`src/rtl/multiword_add_sequencer.sv`:
```
// Multi-word add/subtract sequencer: one SLICE_W-bit slice per cycle
// through a single slice adder, carry chained through a register.
module multiword_add_sequencer #(
  parameter int WORDS   = 4,
  parameter int SLICE_W = 16,
  localparam int W      = WORDS * SLICE_W,
  localparam int IW     = (WORDS > 1) ? $clog2(WORDS) : 1
) (
  input  logic         clk,
  input  logic         rst_n,
  input  logic         in_valid,
  output logic         in_ready,
  input  logic [W-1:0] in_a,
  input  logic [W-1:0] in_b,
  input  logic         in_cin,
  input  logic         in_sub,
  output logic         out_valid,
  input  logic         out_ready,
  output logic [W-1:0] out_sum,
  output logic         out_cout,
  output logic         out_ovf
);

  typedef enum logic [1:0] {
    IDLE,
    RUN,
    DONE
  } state_e;

  localparam logic [IW-1:0] LAST = IW'(WORDS - 1);

  state_e          state_q, state_d;
  logic [IW-1:0]   idx_q, idx_d;
  logic            carry_q, carry_d;
  logic [W-1:0]    a_q, a_d;
  logic [W-1:0]    b_q, b_d;
  logic [W-1:0]    sum_q, sum_d;
  logic            cout_q, cout_d;
  logic            ovf_q, ovf_d;
  logic            valid_q, valid_d;

  logic [SLICE_W-1:0] a_sl;
  logic [SLICE_W-1:0] b_sl;
  logic [SLICE_W:0]   add;

  // Slice adder: full SLICE_W+1 result so the carry is never truncated
  assign a_sl = a_q[int'(idx_q)*SLICE_W +: SLICE_W];
  assign b_sl = b_q[int'(idx_q)*SLICE_W +: SLICE_W];
  assign add  = {1'b0, a_sl} + {1'b0, b_sl}
              + {{SLICE_W{1'b0}}, carry_q};

  always_comb begin
    state_d = state_q;
    idx_d   = idx_q;
    carry_d = carry_q;
    a_d     = a_q;
    b_d     = b_q;
    sum_d   = sum_q;
    cout_d  = cout_q;
    ovf_d   = ovf_q;
    valid_d = valid_q;
    unique case (state_q)
      IDLE: begin
        if (in_valid) begin
          a_d     = in_a;
          b_d     = in_sub ? ~in_b : in_b;
          carry_d = in_sub ? 1'b1 : in_cin;
          idx_d   = '0;
          state_d = RUN;
        end
      end
      RUN: begin
        sum_d[int'(idx_q)*SLICE_W +: SLICE_W] = add[SLICE_W-1:0];
        carry_d = add[SLICE_W];
        if (idx_q == LAST) begin
          cout_d  = add[SLICE_W];
          ovf_d   = (a_sl[SLICE_W-1] == b_sl[SLICE_W-1])
                 && (add[SLICE_W-1] != a_sl[SLICE_W-1]);
          valid_d = 1'b1;
          state_d = DONE;
        end else begin
          idx_d = idx_q + 1'b1;
        end
      end
      DONE: begin
        if (out_ready) begin
          valid_d = 1'b0;
          state_d = IDLE;
        end
      end
      default: begin
        valid_d = 1'b0;
        state_d = IDLE;
      end
    endcase
  end

  always_ff @(posedge clk or negedge rst_n) begin
    if (!rst_n) begin
      state_q <= IDLE;
      idx_q   <= '0;
      carry_q <= 1'b0;
      a_q     <= '0;
      b_q     <= '0;
      sum_q   <= '0;
      cout_q  <= 1'b0;
      ovf_q   <= 1'b0;
      valid_q <= 1'b0;
    end else begin
      state_q <= state_d;
      idx_q   <= idx_d;
      carry_q <= carry_d;
      a_q     <= a_d;
      b_q     <= b_d;
      sum_q   <= sum_d;
      cout_q  <= cout_d;
      ovf_q   <= ovf_d;
      valid_q <= valid_d;
    end
  end

  assign in_ready  = (state_q == IDLE);
  assign out_valid = valid_q;
  assign out_sum   = sum_q;
  assign out_cout  = cout_q;
  assign out_ovf   = ovf_q;

endmodule
```
`config.mk`:
```
export PLATFORM = asap7
export DESIGN_NAME = multiword_add_sequencer
export DESIGN_NICKNAME = d
export VERILOG_FILES = /design/src/rtl/multiword_add_sequencer.sv
export SDC_FILE = /design/constraint.sdc
export NUM_CORES = 1
export LEC_CHECK = 0
export BUFFER_PORTS_ARGS = -buffer_cell BUFx4_ASAP7_75t_R
export CORE_UTILIZATION = 36
export CORNER = BC
export DETAILED_ROUTE_END_ITERATION = 12
export GPL_ROUTABILITY_DRIVEN = 1
export HOLD_SLACK_MARGIN = 6.0
export PLACE_DENSITY = 0.67
export REMOVE_ABC_BUFFERS = 1
export SYNTH_ARGS = -nofsm -noshare
export SYNTH_HDL_FRONTEND = slang
export SYNTH_SLANG_ARGS = --single-unit
```
`constraint.sdc`:
```
# times in ps, capacitances in fF
create_clock -name clk -period 450 [get_ports clk]
set_input_delay 0 -clock clk [delete_from_list [all_inputs] [get_ports clk]]
set_output_delay 0 -clock clk [all_outputs]
set_load 2 [all_outputs]
```
==> results of run 1 <==
==> how the worst min path moves through the flow <==
stage                   from       to  slack, ps  cells past startpoint
finish              in_b[16]  b_q[16]          8                      7
global route         in_a[3]   a_q[3]          6                      6
CTS                 in_b[15]  b_q[15]        -29                      3
detailed placement  in_a[30]  a_q[30]         21                      2
global placement     in_a[9]   a_q[9]         20                      2
floorplan              rst_n   a_q[0]        -17                      0
==> critical path, cell delays in order, from the launching register on <==
cell and delay, ps:
DFFASRHQNx1 69, BUFx6f 31, OA211x2 41, AO21x1 24
FAx1 21, INVx1 17, OR3x1 22, AND4x1 15
OA211x2 24, OA21x2 23, AO211x2 19, XOR2x2 28
OA21x2 17
==> synth_stat cells, types with 3 or more instances <==
cell type / instances / share of area, %
OA21x2: 144 / 8.7
XNOR2x2: 46 / 4.4
DFFASRHQNx1: 200 / 45
AND2x2: 37 / 1.9
OA22x2: 3 / 0.26
OA211x2: 50 / 3.5
BUFx6f: 4 / 0.35
NAND2x1: 192 / 9.9
NOR2x1: 59 / 3.1
OR4x1: 6 / 0.36
AND4x1: 3 / 0.18
AND3x1: 6 / 0.31
AO21x1: 96 / 5.0
BUFx2: 62 / 2.7
OAI21x1: 9 / 0.62
MAJx2: 11 / 0.85
OR3x1: 13 / 0.67
INVx1: 134 / 3.5
XNOR2x1: 3 / 0.31
XOR2x2: 47 / 4.5
OR2x2: 21 / 1.1
BUFx3: 4 / 0.21
==> power groups by stage <==
| stage | registers (mW) | clock network, mW | logic (mW) |
|---|---|---|---|
| 2_1_floorplan | 1.49 | 0 | 3.19 |
| 3_3_place_gp | 1.46 | 0 | 3.68 |
| 3_5_place_dp | 1.46 | 0 | 3.71 |
| 4_1_cts | 1.45 | 0.684 | 3.95 |
| 5_1_grt | 1.47 | 0.706 | 4.22 |
| 6_report | 1.45 | 0.678 | 4.03 |
==> per-stage QoR <==
| stage | utilization [%] | setup slack, ps | cells | cell area, um^2 | TNS, ps |
|---|---|---|---|---|---|
| after CTS | 50.1 | 71.7 | 2058 | 231 | 0 |
| after global routing | 53.4 | 45.9 | 2263 | 246 | 0 |
| after floorplan | - | -186 | 1306 | 172 | -14887 |
| after global placement | 43.1 | 78.6 | 1682 | 199 | 0 |
| after detailed placement | 43.1 | 73.7 | 1682 | 199 | 0 |
| final | 53.4 | 53.6 | 2263 | 246 | 0 |
==> cell families (layout without fill, tap and decap cells) <==
family | count (synthesis) | after routing | share of synthesized area [%]
buffers and inverters | 208 | 934 | 7.12
XOR/XNOR | 96 | 96 | 9.14
AND/OR/NAND/NOR | 340 | 340 | 17.8
other | 1 | 200 | 0.0259
flip-flops | 200 | 200 | 44.9
AO/OA/AOI/OAI | 322 | 322 | 20.0
adder cells (fa/ha/maj) | 13 | 13 | 1.10
==> area by class of cell <==
class,count,share of cell area (%)
clock buffers,20,2.37
clock inverters,12,0.522
inverters,135,2.41
multi-input cells,771,33.1
flip-flops and latches,200,30.8
well taps,158,1.87
tie cells,200,3.56
repair buffers,767,25.4
==> flip-flops by register name, indices dropped and copies added (netlist names) <==
name,cells
out_cout,1
b_q,64
carry_q,1
out_sum,64
idx_q,2
out_ovf,1
state_q,2
a_q,64
out_valid,1
==> metal layers <==
metal,GRT usage (%),wire length (um),part of all wire (%)
M3,17.1,2120,50
M6,0,0,0
M5,2.61,154,3.6
M2,20.7,1630,38
M7,0,0,0
M4,2.27,343,8.1
==> reports/qor.yml, run 1 <==
crit_type: "flop to flop"
drc: 0
relSlewSlack_pct: 17.0
io_pins: 202
p_clk_share_pct: 11.0
cp-end-kind: "flop"
num-fill-cells: 2197
first_global_vias: 12300
yosysUniqueCellTypes: 40
gp_congestion: 0.572
async_flop_share_pct: 100
p_sw_mw: 2.44
via_per_inst: 6.19
fmax_mhz: 2520
path_max_fanout: 46
run_status: "finished, final reports clean"
r2r-end: "out_sum[60]"
final_common_cell: "BUFx2"
clk_latency_ps: 64
dp_hpwl_um: 2760
drv_slew: 0
hold_path_class: "input port to flop"
rsz0062_at_grt: "false"
wl_per_cell_um: 1.88
fin_crit_sh_pct: 88.1
drt-total-wl_um: 4250
synth-seq-cells: 200
crit_path_start_kind: "flop"
max_cap_viol_count: 0
multi_input_area_um2: 81.3
cts_made_buffers: 17
p_leak_nw: 138
grt_max_degree: 88
crit_end: "out_sum[60]"
io_buffer_count: 201
final.setup_skew_ps: 9.06
cp-startpoint: "idx_q[0]"
worstPathArrival_ps: 442
track_usage_pct: 8.69
post-cts-setup-buffers: 0
seqPwrFrac_pct: 23.5
htreeDepth: 4
grt_pass1_wl_um: 6240
ctsHoldBuffers: 344
p_sw_share_pct: 39.5
power_mw: 6.16
setup_violations: 0
synth_warnings: 1
core_area_um2: 461
syn2layout_area_growth_pct: 45.5
placementRows: 79
firstDrtPassIters: 5
synth-seq-area-share_pct: 44.9
clk_pin_slew_ps: 12
die_w_um: 23.7
dieArea_um2: 560
clockBufferDepth: 2
cts_tree: "done"
via_count: 14000
syn-instance-count: 1180
synth_area_um2: 169
r2r_start: "idx_q[0]"
ir_drop_v: 0.00927
tightest_slew_ps: 266
holdWs_ps: 7.98
cts_root_buf: "BUFx8"
layout-drive-gt1-share_pct: 55.5
antennaDiodeCount: 0
r2r_slack_ps: 54
period_minus_slack_ps: 396
hold_viol_final: 0
layout_common_cells: "BUFx2 (548), BUFx4 (201), DFFASRHQNx1 (200), TIEHIx1 (200), NAND2x1 (191)"
nets: 2228
ant_nets: 0
power_density_nw_per_um2: 25100
yosys_most_used_dff: "DFFASRHQNx1"
overflow: 0
cp.required_ps: 495
drt_iter0_drc: 327
clock-sinks: 200
intPower_mw: 3.72
die_y_um: 23.7
r2r.worst_path.cells: 12
register_area_um2: 75.8
synth_area_per_cell_um2: 0.143
initial_core_util_pct: 36.7
combPwrFrac_pct: 65.5
(Power assumes the default switching activity.)
==> run 2: changes to the inputs <==
Settings changed: CORE_MARGIN from default to 1, CORE_UTILIZATION 36 to 45, PLACE_DENSITY 0.67 to 0.78.
==> run 2 against run 1 <==
- the flow now finishes with violations (max-slew violations)
- clock-buffer cell count is 1 lower
- clock power is 19% lower
- maximum frequency down 0.76%
- sequential power is essentially flat
- global-route usage is 1.6 points higher
- via count increased by 3.7%
- clock skew increased by 1.1 ps
- non-clock buffer count rose by 31
- die area shrank 18%
- hold slack gained 0.34 ps
- wire length is 2.0% higher
==> reports/qor.yml, run 2 (synthesis gave the netlist of run 1 again) <==
io_pins: 202  # unchanged
dieArea_um2: 457  # -18%
nets: 2259  # +1.4%
drt_iter0_drc: 351  # +7.3%
cpMaxStageDelayCell: "DFFASRHQNx1"
via_count: 14500  # +3.7%
firstDrtPassIters: 4  # -1
layout_common_cells: "BUFx2 (585), BUFx4 (202), DFFASRHQNx1 (200), TIEHIx1 (200), NAND2x1 (191)"
setup_ws_ps: 50.5  # -3.03 ps
drc: 0  # unchanged
ant_nets: 0  # unchanged
gp_congestion: 0.582  # +1.7%
power_density_nw_per_um2: 24500  # -2.2%
drt-total-wl_um: 4340  # +2.0%
final.setup_skew_ps: 10.2  # +1.11 ps
overflow: 0  # unchanged
die_w_um: 21.4  # -9.7%
cts_resized: 0
relSlewSlack_pct: -1.25  # -18 points
cp.required_ps: 501  # +6 ps
layout-drive-gt1-share_pct: 56.1  # +0.65 points
placementRows: 71  # -10%
stdcell_area_um2: 247  # +0.64%
crit_path_max_incr_delay_ps: 72  # +3 ps
worstPathArrival_ps: 451  # +9 ps
cts_root_buf: "BUFx4"
io_buffer_count: 201  # unchanged
post-place-ws_ps: 63.5  # -10.2 ps
hold_path_class: "input port to flop"
path_max_fanout: 45  # -2.2%
clk_pin_slew_ps: 15  # +4 ps
power_mw: 6.07  # -1.5%
critPathTopFamily: "compound AO/OA/AOI/OAI gates"
fin_crit_sh_pct: 88.8  # +0.67 points
grt_pass1_wl_um: 6100  # -2.2%
grt_max_degree: 112  # +27%
wl_per_cell_um: 1.90  # +1.4%
dpl_cell_area_um2: 198  # -0.40%
initial_core_util_pct: 45.6  # +8.9 points
die_y_um: 21.4  # -9.7%
crit_buf_inv: 2  # unchanged
crit_path_start_kind: "flop"
run_status: "finished, violations left"
crit_type: "flop to flop"
first_global_vias: 12500  # +1.4%
clock-sinks: 200  # unchanged
m4WireLength_um: 472  # +38%
via_per_inst: 6.38  # +3.1%
max_cap_viol_count: 0  # unchanged
period_minus_slack_ps: 399  # +3.03 ps
core_area_um2: 371  # -20%
clk_latency_ps: 72  # +8 ps
p_leak_nw: 137  # -0.24%
syn2layout_area_growth_pct: 46.4
violations: "max-slew violations"
setup_violations: 0  # unchanged
ir_drop_v: 0.00771  # -17%
hold_viol_final: 0  # unchanged
num-fill-cells: 1629  # -26%
holdWs_ps: 8.32  # +0.344 ps
wl_m3_um: 2260  # +6.2%
htreeDepth: 4  # unchanged
track_usage_pct: 10.3  # +1.6 points
clockBufferDepth: 2  # unchanged
tightest_slew_ps: 324  # +58.4 ps
antennaDiodeCount: 0  # unchanged
cp-end-kind: "flop"
drv_slew: 16  # +16
cts_made_buffers: 17  # unchanged
worstPathCellList: "BUFx6f > OA211x2 > AO21x1 > FAx1 > INVx1 > OR3x1 > AND4x1 > OA211x2 > OA21x2 > AO211x2 > XOR2x2 > OA21x2"
fmax_mhz: 2500  # -0.76%
cts_tree: "done"
wl_m2_um: 1440  # -12%
final_common_cell: "BUFx2"
rsz0062_at_grt: "false"
dp_hpwl_um: 2560  # -7.0%
run 2: cell count changes in the layout (fill, tap and decap cells not counted), sizes merged:
cell and delta:
INV -6, CKINVDC +7, BUF +30
run 2: what timing repair did:
item	in CTS	in global routing
setup buffers	0	0
hold buffers	342	243
endpoints found under the hold margin	206	89
run 2: layer usage:
layer,global-route usage (%),share of wire (%)
M2,23.3,33
M4,2.65,11
M3,21.2,52
M5,2.94,4.0
M6,0,0
M7,0,0
run 2: final cells by class:
class / count / area (um^2) / share of cell area [%]
well taps: 142 / 4.14 / 1.67
flip-flops and latches: 200 / 75.8 / 30.6
clock buffers: 19 / 3.78 / 1.53
inverters: 135 / 5.93 / 2.40
tie cells: 200 / 8.75 / 3.54
clock inverters: 13 / 3.18 / 1.28
repair buffers: 798 / 64.6 / 26.1
multi-input cells: 771 / 81.3 / 32.9
run 2: worst register-to-register path, stage by stage (launching register included):
cell and delay, ps:
DFFASRHQNx1 72, BUFx6f 32, OA211x2 64, AO21x1 25, FAx1 21, INVx1 18
OR3x1 23, AND4x1 15, OA211x2 25, OA21x2 23, AO211x2 20, XOR2x2 28
OA21x2 18
run 2: stage by stage:
| step | util [%] | instances | TNS [ps] |
|---|---|---|---|
| after floorplan | - | 1306 | -14887 |
| after global placement | 53.4 | 1661 | 0 |
| after detailed placement | 53.4 | 1661 | 0 |
| after global routing | 66.8 | 2278 | 0 |
| final | 66.8 | 2278 | 0 |
| after CTS | 62.0 | 2035 | 0 |
run 2: path summary, 6_finish.rpt:
| kind | from | endpoint | slack [ps] | depth (start not counted) |
|---|---|---|---|---|
| worst min-delay path | in_a[60] | a_q[60] | 8 | 7 |
| worst min register to register | out_sum[3] | out_sum[3] | 49 | 2 |
| worst max register to register | idx_q[0] | out_sum[12] | 51 | 12 |
| min in group asynchronous | rst_n | out_sum[46] | 8 | 7 |
| max in group asynchronous | rst_n | b_q[1] | 325 | 7 |
| worst max-delay path | idx_q[0] | out_sum[12] | 51 | 12 |
run 2: where the power goes:
group          internal, mW  switching (mW)  total, mW
clock                 0.262           0.285      0.548
combinational          2.16            1.91       4.07
sequential             1.20           0.247       1.45
==> run 3: changes to the inputs <==
Settings changed: BUFFER_PORTS_ARGS -buffer_cell BUFx4_ASAP7_75t_R to default, DONT_BUFFER_PORTS from default to 1, PLACE_DENSITY 0.78 to 0.73, RECOVER_POWER from default to 100.
==> run 3 against run 2 <==
- the run ends with negative hold slack unresolved
- hold slack lost 19 ps
- flip-flop and latch count is the same
- sequential share of layout area grew 2.3 points
- utilization shrank 4.6 points
- global-route usage shrank 0.52 points
- clock skew shrank 5.3 ps
- clock-buffer cell count grew 5
- first-iteration DRC count shrank 19%
- worst setup slack lost 7.4 ps
- critical path depth grew 1
- wire length grew 0.21%
- largest cell class unchanged
==> reports/qor.yml, run 3 (synthesis gave the netlist of run 1 again) <==
run_status: "finished, violations left"
violations: "negative hold slack"
initial_core_util_pct: 45.6  # unchanged
clk_latency_ps: 66  # -6 ps
die_y_um: 21.4  # unchanged
htreeDepth: 4  # unchanged
track_usage_pct: 9.75  # -0.52 points
rsz0062_at_grt: "false"
overflow: 0  # unchanged
first_global_vias: 11300  # -9.3%
dp_hpwl_um: 2460  # -4.1%
holdWs_ps: -10.8  # -19.1 ps
crit_path_start_kind: "flop"
core_area_um2: 371  # unchanged
path_max_fanout: 26  # -42%
cp-end-kind: "flop"
firstDrtPassIters: 4  # unchanged
num-fill-cells: 1708  # +4.8%
drt_iter0_drc: 286  # -19%
wl_per_cell_um: 2.02  # +6.1%
cts_root_buf: "BUFx4"
max_cap_viol_count: 0  # unchanged
period_minus_slack_ps: 407  # +7.43 ps
io_buffer_count: 0  # -100%
drt-total-wl_um: 4350  # +0.21%
fmax_mhz: 2460  # -1.8%
via_per_inst: 6.46  # +1.2%
post-cts-setup-buffers: 0  # unchanged
syn2layout_area_growth_pct: 36.2
layout-drive-gt1-share_pct: 53.3  # -2.8 points
r2r_slack_ps: 43  # -7 ps
ctsHoldBuffers: 302  # -12%
hold_path_class: "input port to flop"
drc: 0  # unchanged
dpl_cell_area_um2: 177  # -10%
antennaDiodeCount: 0  # unchanged
fin_crit_sh_pct: 90.4  # +1.7 points
worstPathArrival_ps: 457  # +6 ps
gp_congestion: 0.546  # -6.1%
die_w_um: 21.4  # unchanged
setup_tns_ps: 0  # unchanged
dieArea_um2: 457  # unchanged
cp.required_ps: 500  # about the same
cts_tree: "done"
grt_pass1_wl_um: 5690  # -6.7%
drv_slew: 0  # -16
crit_type: "flop to flop"
clock-sinks: 200  # unchanged
tightest_slew_ps: 301  # -23.0 ps
hold_viol_final: 29  # +29
clockBufferDepth: 2  # unchanged
placementRows: 71  # unchanged
stdcell_area_um2: 230  # -6.9%
nets: 2136  # -5.4%
setup_violations: 0  # unchanged
layout_common_cells: "BUFx2 (675), DFFASRHQNx1 (200), TIEHIx1 (200), NAND2x1 (192), OA21x2 (144)"
ant_nets: 0  # unchanged
relSlewSlack_pct: 5.94  # +7.2 points
final.setup_skew_ps: 4.91  # -5.26 ps
clk_pin_slew_ps: 14  # -2 ps
io_pins: 202  # unchanged
via_count: 13900  # -4.4%
grt_max_degree: 155  # +38%
cts_made_buffers: 17  # unchanged
final_common_cell: "BUFx2"
run 3: path summary, 6_finish.rpt:
kind                        startpoint     endpoint  cells after the start
hold reg to reg            out_sum[16]  out_sum[16]                      2
setup / recovery              idx_q[0]  out_sum[60]                     13
max in group asynchronous        rst_n       b_q[8]                      7
min in group asynchronous        rst_n      b_q[58]                      6
hold / removal                in_b[21]      b_q[21]                      5
setup reg to reg              idx_q[0]  out_sum[60]                     13
run 3: stage by stage:
| step | worst slack, ps | instances | util [%] |
|---|---|---|---|
| after global placement | 72.2 | 1461 | 47.8 |
| after CTS | 61.7 | 1792 | 55.2 |
| after floorplan | -186 | 1306 | - |
| after global routing | 32.5 | 2152 | 62.1 |
| final | 43.1 | 2152 | 62.1 |
| after detailed placement | 67.2 | 1461 | 47.8 |
run 3: layer usage:
layer  GRT usage (%)  vias up  wire length [um]
M1                 -     5220                 -
M2              23.3     7606              1540
M3              19.1      944              2260
M4              2.93      125               421
M5              2.50        0               126
M6                 0        0                 0
M7                 0        -                 0
run 3: final cells by class:
cell class	instances	area, um^2	share of cell area [%]
Clock buffer	24	4.40	1.91
Tap cell	142	4.14	1.80
Sequential cell	200	75.8	32.9
Tie cell	200	8.75	3.80
Timing Repair Buffer	675	49.3	21.4
Clock inverter	5	0.656	0.285
Inverter	135	5.93	2.58
Multi-Input combinational cell	771	81.2	35.3
run 3: worst max-delay path: stages (launching register included):
cell         delay (ps)
DFFASRHQNx1          69
BUFx2                50
NOR2x1               15
AO21x1               21
AO21x1               25
FAx1                 22
INVx1                17
OR3x1                23
AND4x1               16
OA211x2              24
OA21x2               23
AO211x2              19
XOR2x2               28
OA21x2               18
Power of run 3 is left out: the tool's default activity adds up to more than one toggle a clock period on the data nets, which glitch-free logic cannot reach.
